`src/rtl/sub_pkg.sv`:
```
// Shared definitions for the serial subtractor datapath.
package sub_pkg;

    localparam int unsigned WIDTH = 17;
    localparam int unsigned CNT_W = $clog2(WIDTH + 1);

    typedef enum logic [1:0] {
        IDLE = 2'd0,
        RUN  = 2'd1,
        DONE = 2'd2
    } state_t;

endpackage

```
`src/rtl/full_subtractor.sv`:
```
// One-bit combinational full subtractor: diff = a - b - bin.
module full_subtractor (
    input  logic a,
    input  logic b,
    input  logic bin,
    output logic diff,
    output logic bout
);

    // Borrow out when a is smaller than b plus the incoming borrow.
    always_comb begin
        diff = a ^ b ^ bin;
        bout = (~a & b) | (~(a ^ b) & bin);
    end

endmodule

```
`src/rtl/serial_sub17.sv`:
```
// Bit-serial two's-complement subtractor, LSB first, one slice per clock.
module serial_sub17
    import sub_pkg::*;
#(
    parameter int unsigned WIDTH = sub_pkg::WIDTH
) (
    input  logic             clk,
    input  logic             rst_n,
    input  logic             start,
    input  logic [WIDTH-1:0] a,
    input  logic [WIDTH-1:0] b,
    output logic             busy,
    output logic             done,
    output logic [WIDTH-1:0] d,
    output logic             bout,
    output logic             ovf
);

    localparam int unsigned CW = $clog2(WIDTH + 1);

    state_t           state;
    logic [WIDTH-1:0] op_a;
    logic [WIDTH-1:0] op_b;
    logic             borrow;
    logic [CW-1:0]    cnt;
    logic             sign_a;
    logic             sign_b;
    logic             slice_diff;
    logic             slice_bout;

    full_subtractor u_slice (
        .a    (op_a[0]),
        .b    (op_b[0]),
        .bin  (borrow),
        .diff (slice_diff),
        .bout (slice_bout)
    );

    // FSM, operand shifters, borrow flop and registered outputs.
    always_ff @(posedge clk) begin
        if (!rst_n) begin
            state  <= IDLE;
            busy   <= 1'b0;
            done   <= 1'b0;
            d      <= '0;
            bout   <= 1'b0;
            ovf    <= 1'b0;
            op_a   <= '0;
            op_b   <= '0;
            borrow <= 1'b0;
            cnt    <= '0;
            sign_a <= 1'b0;
            sign_b <= 1'b0;
        end else begin
            case (state)
                IDLE, DONE: begin
                    done <= 1'b0;
                    if (start) begin
                        op_a   <= a;
                        op_b   <= b;
                        sign_a <= a[WIDTH-1];
                        sign_b <= b[WIDTH-1];
                        d      <= '0;
                        bout   <= 1'b0;
                        ovf    <= 1'b0;
                        borrow <= 1'b0;
                        cnt    <= '0;
                        busy   <= 1'b1;
                        state  <= RUN;
                    end else begin
                        state <= IDLE;
                    end
                end
                RUN: begin
                    d      <= {slice_diff, d[WIDTH-1:1]};
                    op_a   <= op_a >> 1;
                    op_b   <= op_b >> 1;
                    borrow <= slice_bout;
                    cnt    <= cnt + 1'b1;
                    if (cnt == CW'(WIDTH - 1)) begin
                        // The last slice produces the sign bit of D, so
                        // overflow is resolved from it directly.
                        state <= DONE;
                        busy  <= 1'b0;
                        done  <= 1'b1;
                        bout  <= slice_bout;
                        ovf   <= (sign_a != sign_b) && (slice_diff != sign_a);
                    end
                end
                default: begin
                    state <= IDLE;
                    busy  <= 1'b0;
                    done  <= 1'b0;
                end
            endcase
        end
    end

endmodule

```
`config.mk`:
```
export PLATFORM = asap7
export DESIGN_NAME = serial_sub17
export DESIGN_NICKNAME = d
export VERILOG_FILES = /design/src/rtl/sub_pkg.sv /design/src/rtl/full_subtractor.sv /design/src/rtl/serial_sub17.sv
export SDC_FILE = /design/constraint.sdc
export NUM_CORES = 1
export LEC_CHECK = 0
export ABC_AREA = 1
export BUFFER_PORTS_ARGS = -buffer_cell BUFx2_ASAP7_75t_R
export CAP_MARGIN = 20
export CORE_UTILIZATION = 61
export CORNER = TC
export CTS_BUF_LIST = BUFx2_ASAP7_75t_R BUFx4_ASAP7_75t_R BUFx8_ASAP7_75t_R
export DETAILED_ROUTE_END_ITERATION = 7
export GPL_ROUTABILITY_DRIVEN = 1
export PLACE_DENSITY_LB_ADDON = 0.1
export SLEW_MARGIN = 20
export SYNTH_ARGS = -nofsm -noshare
export SYNTH_HDL_FRONTEND = slang
export SYNTH_SLANG_ARGS = --single-unit
```
`constraint.sdc`:
```
# times in ps, capacitances in fF
create_clock -name clk -period 410 [get_ports clk]
set_input_delay 82 -clock clk [delete_from_list [all_inputs] [get_ports clk]]
set_output_delay 82 -clock clk [all_outputs]
set_load 2 [all_outputs]
```
==> impl_results.html <==
<table>
<tr><th>Metric</th><th>Value</th></tr>
<tr><th colspan="2">Critical path</th></tr>
<tr><td>Slowest cell delay on critical path</td><td>about 90 ps</td></tr>
<tr><td>Worst reg2reg path startpoint</td><td>state[0]$_SDFFE_PN0P_</td></tr>
<tr><td>Worst Path Buf+Inv</td><td>1</td></tr>
<tr><td>Cell at the slowest stage of the critical path</td><td>DFFHQNx1</td></tr>
<tr><td>Crit Path Class</td><td>flop to flop</td></tr>
<tr><td>Startpoint of the most critical setup path</td><td>state[0]$_SDFFE_PN0P_</td></tr>
<tr><td>Critical-path maximum fanout</td><td>31</td></tr>
<tr><td>Cell family with the largest share of critical-path delay</td><td>simple AND/OR/NAND/NOR gates</td></tr>
<tr><td>Type of element launching the critical path</td><td>flop</td></tr>
<tr><td>Arr. time, crit path</td><td>about 340 ps</td></tr>
<tr><td>CP endpoint kind</td><td>flop</td></tr>
<tr><td>Critical path data required time</td><td>456 ps</td></tr>
<tr><td>Critical-path cell list</td><td>AND2x4, NOR2x2, BUFx3, NAND2x1, AOI21x1</td></tr>
<tr><th colspan="2">Clock tree</th></tr>
<tr><td>Number of gates resized after CTS</td><td>0</td></tr>
<tr><td>Total setup buffers inserted after CTS</td><td>0</td></tr>
<tr><td>Sinks on the clock net</td><td>65</td></tr>
<tr><td>Number of clock buffers inserted by TritonCTS</td><td>9</td></tr>
<tr><td>CTS tree</td><td>built</td></tr>
<tr><td>Clock transition at the registers of the reported paths</td><td>just under 30 ps</td></tr>
<tr><td>Hold-fix buffers at CTS</td><td>0</td></tr>
<tr><td>Clock latency of the later-clocked register in the worst-skew pair</td><td>just over 60 ps</td></tr>
<tr><td>Clock root buffer</td><td>BUFx2</td></tr>
<tr><td>H-tree lvl count</td><td>3</td></tr>
<tr><td>Largest buffer count on any clock path</td><td>2</td></tr>
<tr><th colspan="2">Placed design</th></tr>
<tr><td>Post-DP HPWL</td><td>between 500 and 600 µm</td></tr>
<tr><td>Placed cell area</td><td>between 40 and 50 µm²</td></tr>
<tr><td>Number of cells after detailed placement</td><td>roughly 450</td></tr>
<tr><td>Routability congestion estimate</td><td>0.517</td></tr>
<tr><td># port buffers</td><td>57</td></tr>
<tr><th colspan="2">Global route</th></tr>
<tr><td>First-pass GRT wire length</td><td>between 1000 and 1500 µm</td></tr>
<tr><td>Total track usage</td><td>0.0838</td></tr>
<tr><td>Residual overflow from global routing</td><td>0</td></tr>
<tr><td>Vias in the first global route</td><td>between 2k and 3k</td></tr>
<tr><td>Pin count of the biggest net entering global routing</td><td>39</td></tr>
<tr><th colspan="2">Power</th></tr>
<tr><td>P per Cell Area</td><td>~7300 mW/mm²</td></tr>
<tr><td>Switching power of the nets</td><td>0.000106 W</td></tr>
<tr><td>Internal portion of total power</td><td>~0.00027 W</td></tr>
<tr><td>Switching Fraction</td><td>0.285</td></tr>
<tr><td>Share of power burned in combinational logic</td><td>0.173</td></tr>
<tr><td>Peak VDD IR</td><td>roughly 2000 µV</td></tr>
<tr><td>Clock network fraction of design power</td><td>0.284</td></tr>
<tr><td>Reported leakage power</td><td>42.6 nW</td></tr>
<tr><td>Share of total power in sequential cells</td><td>0.543</td></tr>
<tr><th colspan="2">STA</th></tr>
<tr><td>Final TNS setup</td><td>0 ps</td></tr>
<tr><td>Maximum operating frequency</td><td>about 3400 MHz</td></tr>
<tr><td>RSZ-0062 raised after global routing</td><td>no</td></tr>
<tr><td>Headroom to the max-slew limit</td><td>0.510</td></tr>
<tr><td>Final worst-path cycle share</td><td>0.709</td></tr>
<tr><td>Max-slew violation count</td><td>0</td></tr>
<tr><td>Final min period</td><td>291 ps</td></tr>
<tr><td>Number of setup violations in the final report</td><td>0</td></tr>
<tr><td>Actual transition at the worst max-transition pin</td><td>roughly 160 ps</td></tr>
<tr><td>Final hold violations</td><td>0</td></tr>
<tr><td>Min Hold Slack</td><td>between 30 and 40 ps</td></tr>
<tr><td>Clock skew</td><td>between 4 and 5 ps</td></tr>
<tr><th colspan="2">Die</th></tr>
<tr><td>Die outline area</td><td>112 µm²</td></tr>
<tr><td>Core outline area</td><td>71.4 µm²</td></tr>
<tr><td>Top-level port count</td><td>58</td></tr>
<tr><td>Die X</td><td>~11 µm</td></tr>
<tr><td>Number of placement rows</td><td>31</td></tr>
<tr><td>DIE HEIGHT</td><td>around 11 µm</td></tr>
<tr><td>Initial standard-cell utilization of the core</td><td>0.631</td></tr>
<tr><th colspan="2">Yosys</th></tr>
<tr><td>Number of warnings printed during yosys synthesis</td><td>1</td></tr>
<tr><td>Fraction of the yosys area taken by sequential cells</td><td>0.420</td></tr>
<tr><td>Distinct cells, synth</td><td>27</td></tr>
<tr><td>Nets in the synthesized netlist</td><td>379</td></tr>
<tr><td>Yosys reg bits</td><td>65</td></tr>
<tr><td>Average footprint of a synthesized cell</td><td>between 0.1 and 0.15 µm²</td></tr>
<tr><td>Largest area contributor in the netlist</td><td>DFFHQNx1</td></tr>
<tr><td>Share of the synthesized area in the top cell type</td><td>0.420</td></tr>
<tr><td>Asr flop ratio synth</td><td>0</td></tr>
<tr><td>Cell count after synthesis</td><td>between 300 and 400</td></tr>
<tr><td>Netlist area before placement</td><td>45.1 µm²</td></tr>
<tr><td>Top cells by area in the synthesized netlist</td><td>DFFHQNx1, AOI22x1, AOI21x1</td></tr>
<tr><td>Most used standard cells in the synthesized netlist</td><td>DFFHQNx1, INVx1, NAND2x1</td></tr>
<tr><td>Dominant register cell in the synthesized netlist</td><td>DFFHQNx1</td></tr>
<tr><td>Most frequent cell after synthesis</td><td>DFFHQNx1</td></tr>
<tr><th colspan="2">Layout</th></tr>
<tr><td>Area added between synthesis and finish</td><td>13.0%</td></tr>
<tr><td>Filler Cell Count</td><td>a little under 400</td></tr>
<tr><td>Final cell count without fillers</td><td>roughly 460</td></tr>
<tr><td>Share of cells above drive strength 1</td><td>0.275</td></tr>
<tr><td>Number of antenna cells inserted</td><td>0</td></tr>
<tr><td>Final standard cell area without fillers</td><td>roughly 51 µm²</td></tr>
<tr><td>Number of nets in the layout</td><td>432</td></tr>
<tr><td>Util after Layout</td><td>0.714</td></tr>
<tr><th colspan="2">Routing</th></tr>
<tr><td>Count of unresolved DRC violations after routing</td><td>0</td></tr>
<tr><td>Starting DRT DRC Count</td><td>about 110</td></tr>
<tr><td>DR pass1 iterations</td><td>3</td></tr>
<tr><td>Aggregate routed wire length</td><td>around 700 µm</td></tr>
<tr><td>Overall via count from detail_route</td><td>~3k</td></tr>
<tr><td>Vias per cell</td><td>6.39</td></tr>
<tr><td>Detail-routed net length per standard cell</td><td>between 1.5 and 2 µm</td></tr>
<tr><td>Final antenna-violating net count</td><td>0</td></tr>
<tr><th colspan="2">Min path</th></tr>
<tr><td>Start point of the worst hold path</td><td>a[4]</td></tr>
<tr><td>Class of the tightest hold or removal check</td><td>primary input to flop</td></tr>
<tr><th colspan="2">Run</th></tr>
<tr><td>Count of max-cap constraint violations</td><td>0</td></tr>
<tr><th colspan="2">Run status</th></tr>
<tr><td>Status</td><td>completed</td></tr>
</table>
==> placed cells by master, fill, tap and decap left out, drive strengths merged, types with 9 or more instances in the layout <==
master  count
DFFHQN     65
AOI22      31
NAND2      41
OAI21       9
AND2        9
INV        62
AO22       13
AOI21      36
BUF        77
NOR2       28
==> routing by layer <==
| metal | GRT usage | vias up | routed length [µm] |
|---|---|---|---|
| M7 | 0 | - | 0 |
| M2 | 0.192 | 1555 | 296 |
| M5 | 0.0355 | 0 | 28 |
| M1 | - | 1204 | - |
| M3 | 0.152 | 139 | 321 |
| M4 | 0.0337 | 33 | 65 |
| M6 | 0 | 0 | 0 |
==> path summary, 6_finish.rpt <==
path	endpoint	slack (ps)	depth (start not counted)
max	op_a[14]$_SDFFE_PN0P_	119	5
min	op_a[4]$_SDFFE_PN0P_	39	3
max reg2reg	op_a[14]$_SDFFE_PN0P_	119	5
min reg2reg	d[1]$_SDFFE_PN0P_	54	1
==> area by class of cell <==
class	count	area, µm²	area share
Clock buffer	14	1.22	0.0240
Inverter	62	2.74	0.0538
Multi-Input combinational cell	193	21.5	0.422
Sequential cell	65	19.0	0.372
Tap cell	62	1.81	0.0355
Timing Repair Buffer	63	4.74	0.0930
==> cells by family after synthesis <==
logic type,count (synthesis),synth area share
AO/OA/AOI/OAI,102,0.285
AND/OR/NAND/NOR,90,0.187
buffers and inverters,83,0.103
flip-flops,65,0.420
adder cells (fa/ha/maj),1,0.00453
==> flip-flops by register name (all words and copies together) (netlist names) <==
name / flops
bout: 1
cnt: 5
sign_a: 1
sign_b: 1
op_b: 17
d: 17
op_a: 17
done: 1
borrow: 1
busy: 1
state: 2
ovf: 1
==> metrics by stage <==
stage	setup WS (ps)	power, W
2_1_floorplan	189	0.000266
3_3_place_gp	104	0.000274
3_5_place_dp	104	0.000274
4_1_cts	118	0.000373
5_1_grt	107	0.000382
6_report	119	0.000371
==> power groups by stage <==
stage	logic (W)	registers, W	clock network [W]
2_1_floorplan	0.0000567	0.000209	0
3_3_place_gp	0.0000639	0.000210	0
3_5_place_dp	0.0000644	0.000210	0
4_1_cts	0.0000646	0.000202	0.000107
5_1_grt	0.0000678	0.000202	0.000112
6_report	0.0000642	0.000202	0.000105
==> worst register-to-register path, delay by kind of cell, from the launching register on <==
family	cells	stage delay, ps
and+or+nand+nor	3	118
DFF	1	89
AOI/OAI and AO/OA	1	13
buffers and inverters	1	57
Note: power is estimated with default switching activity, not from simulation.
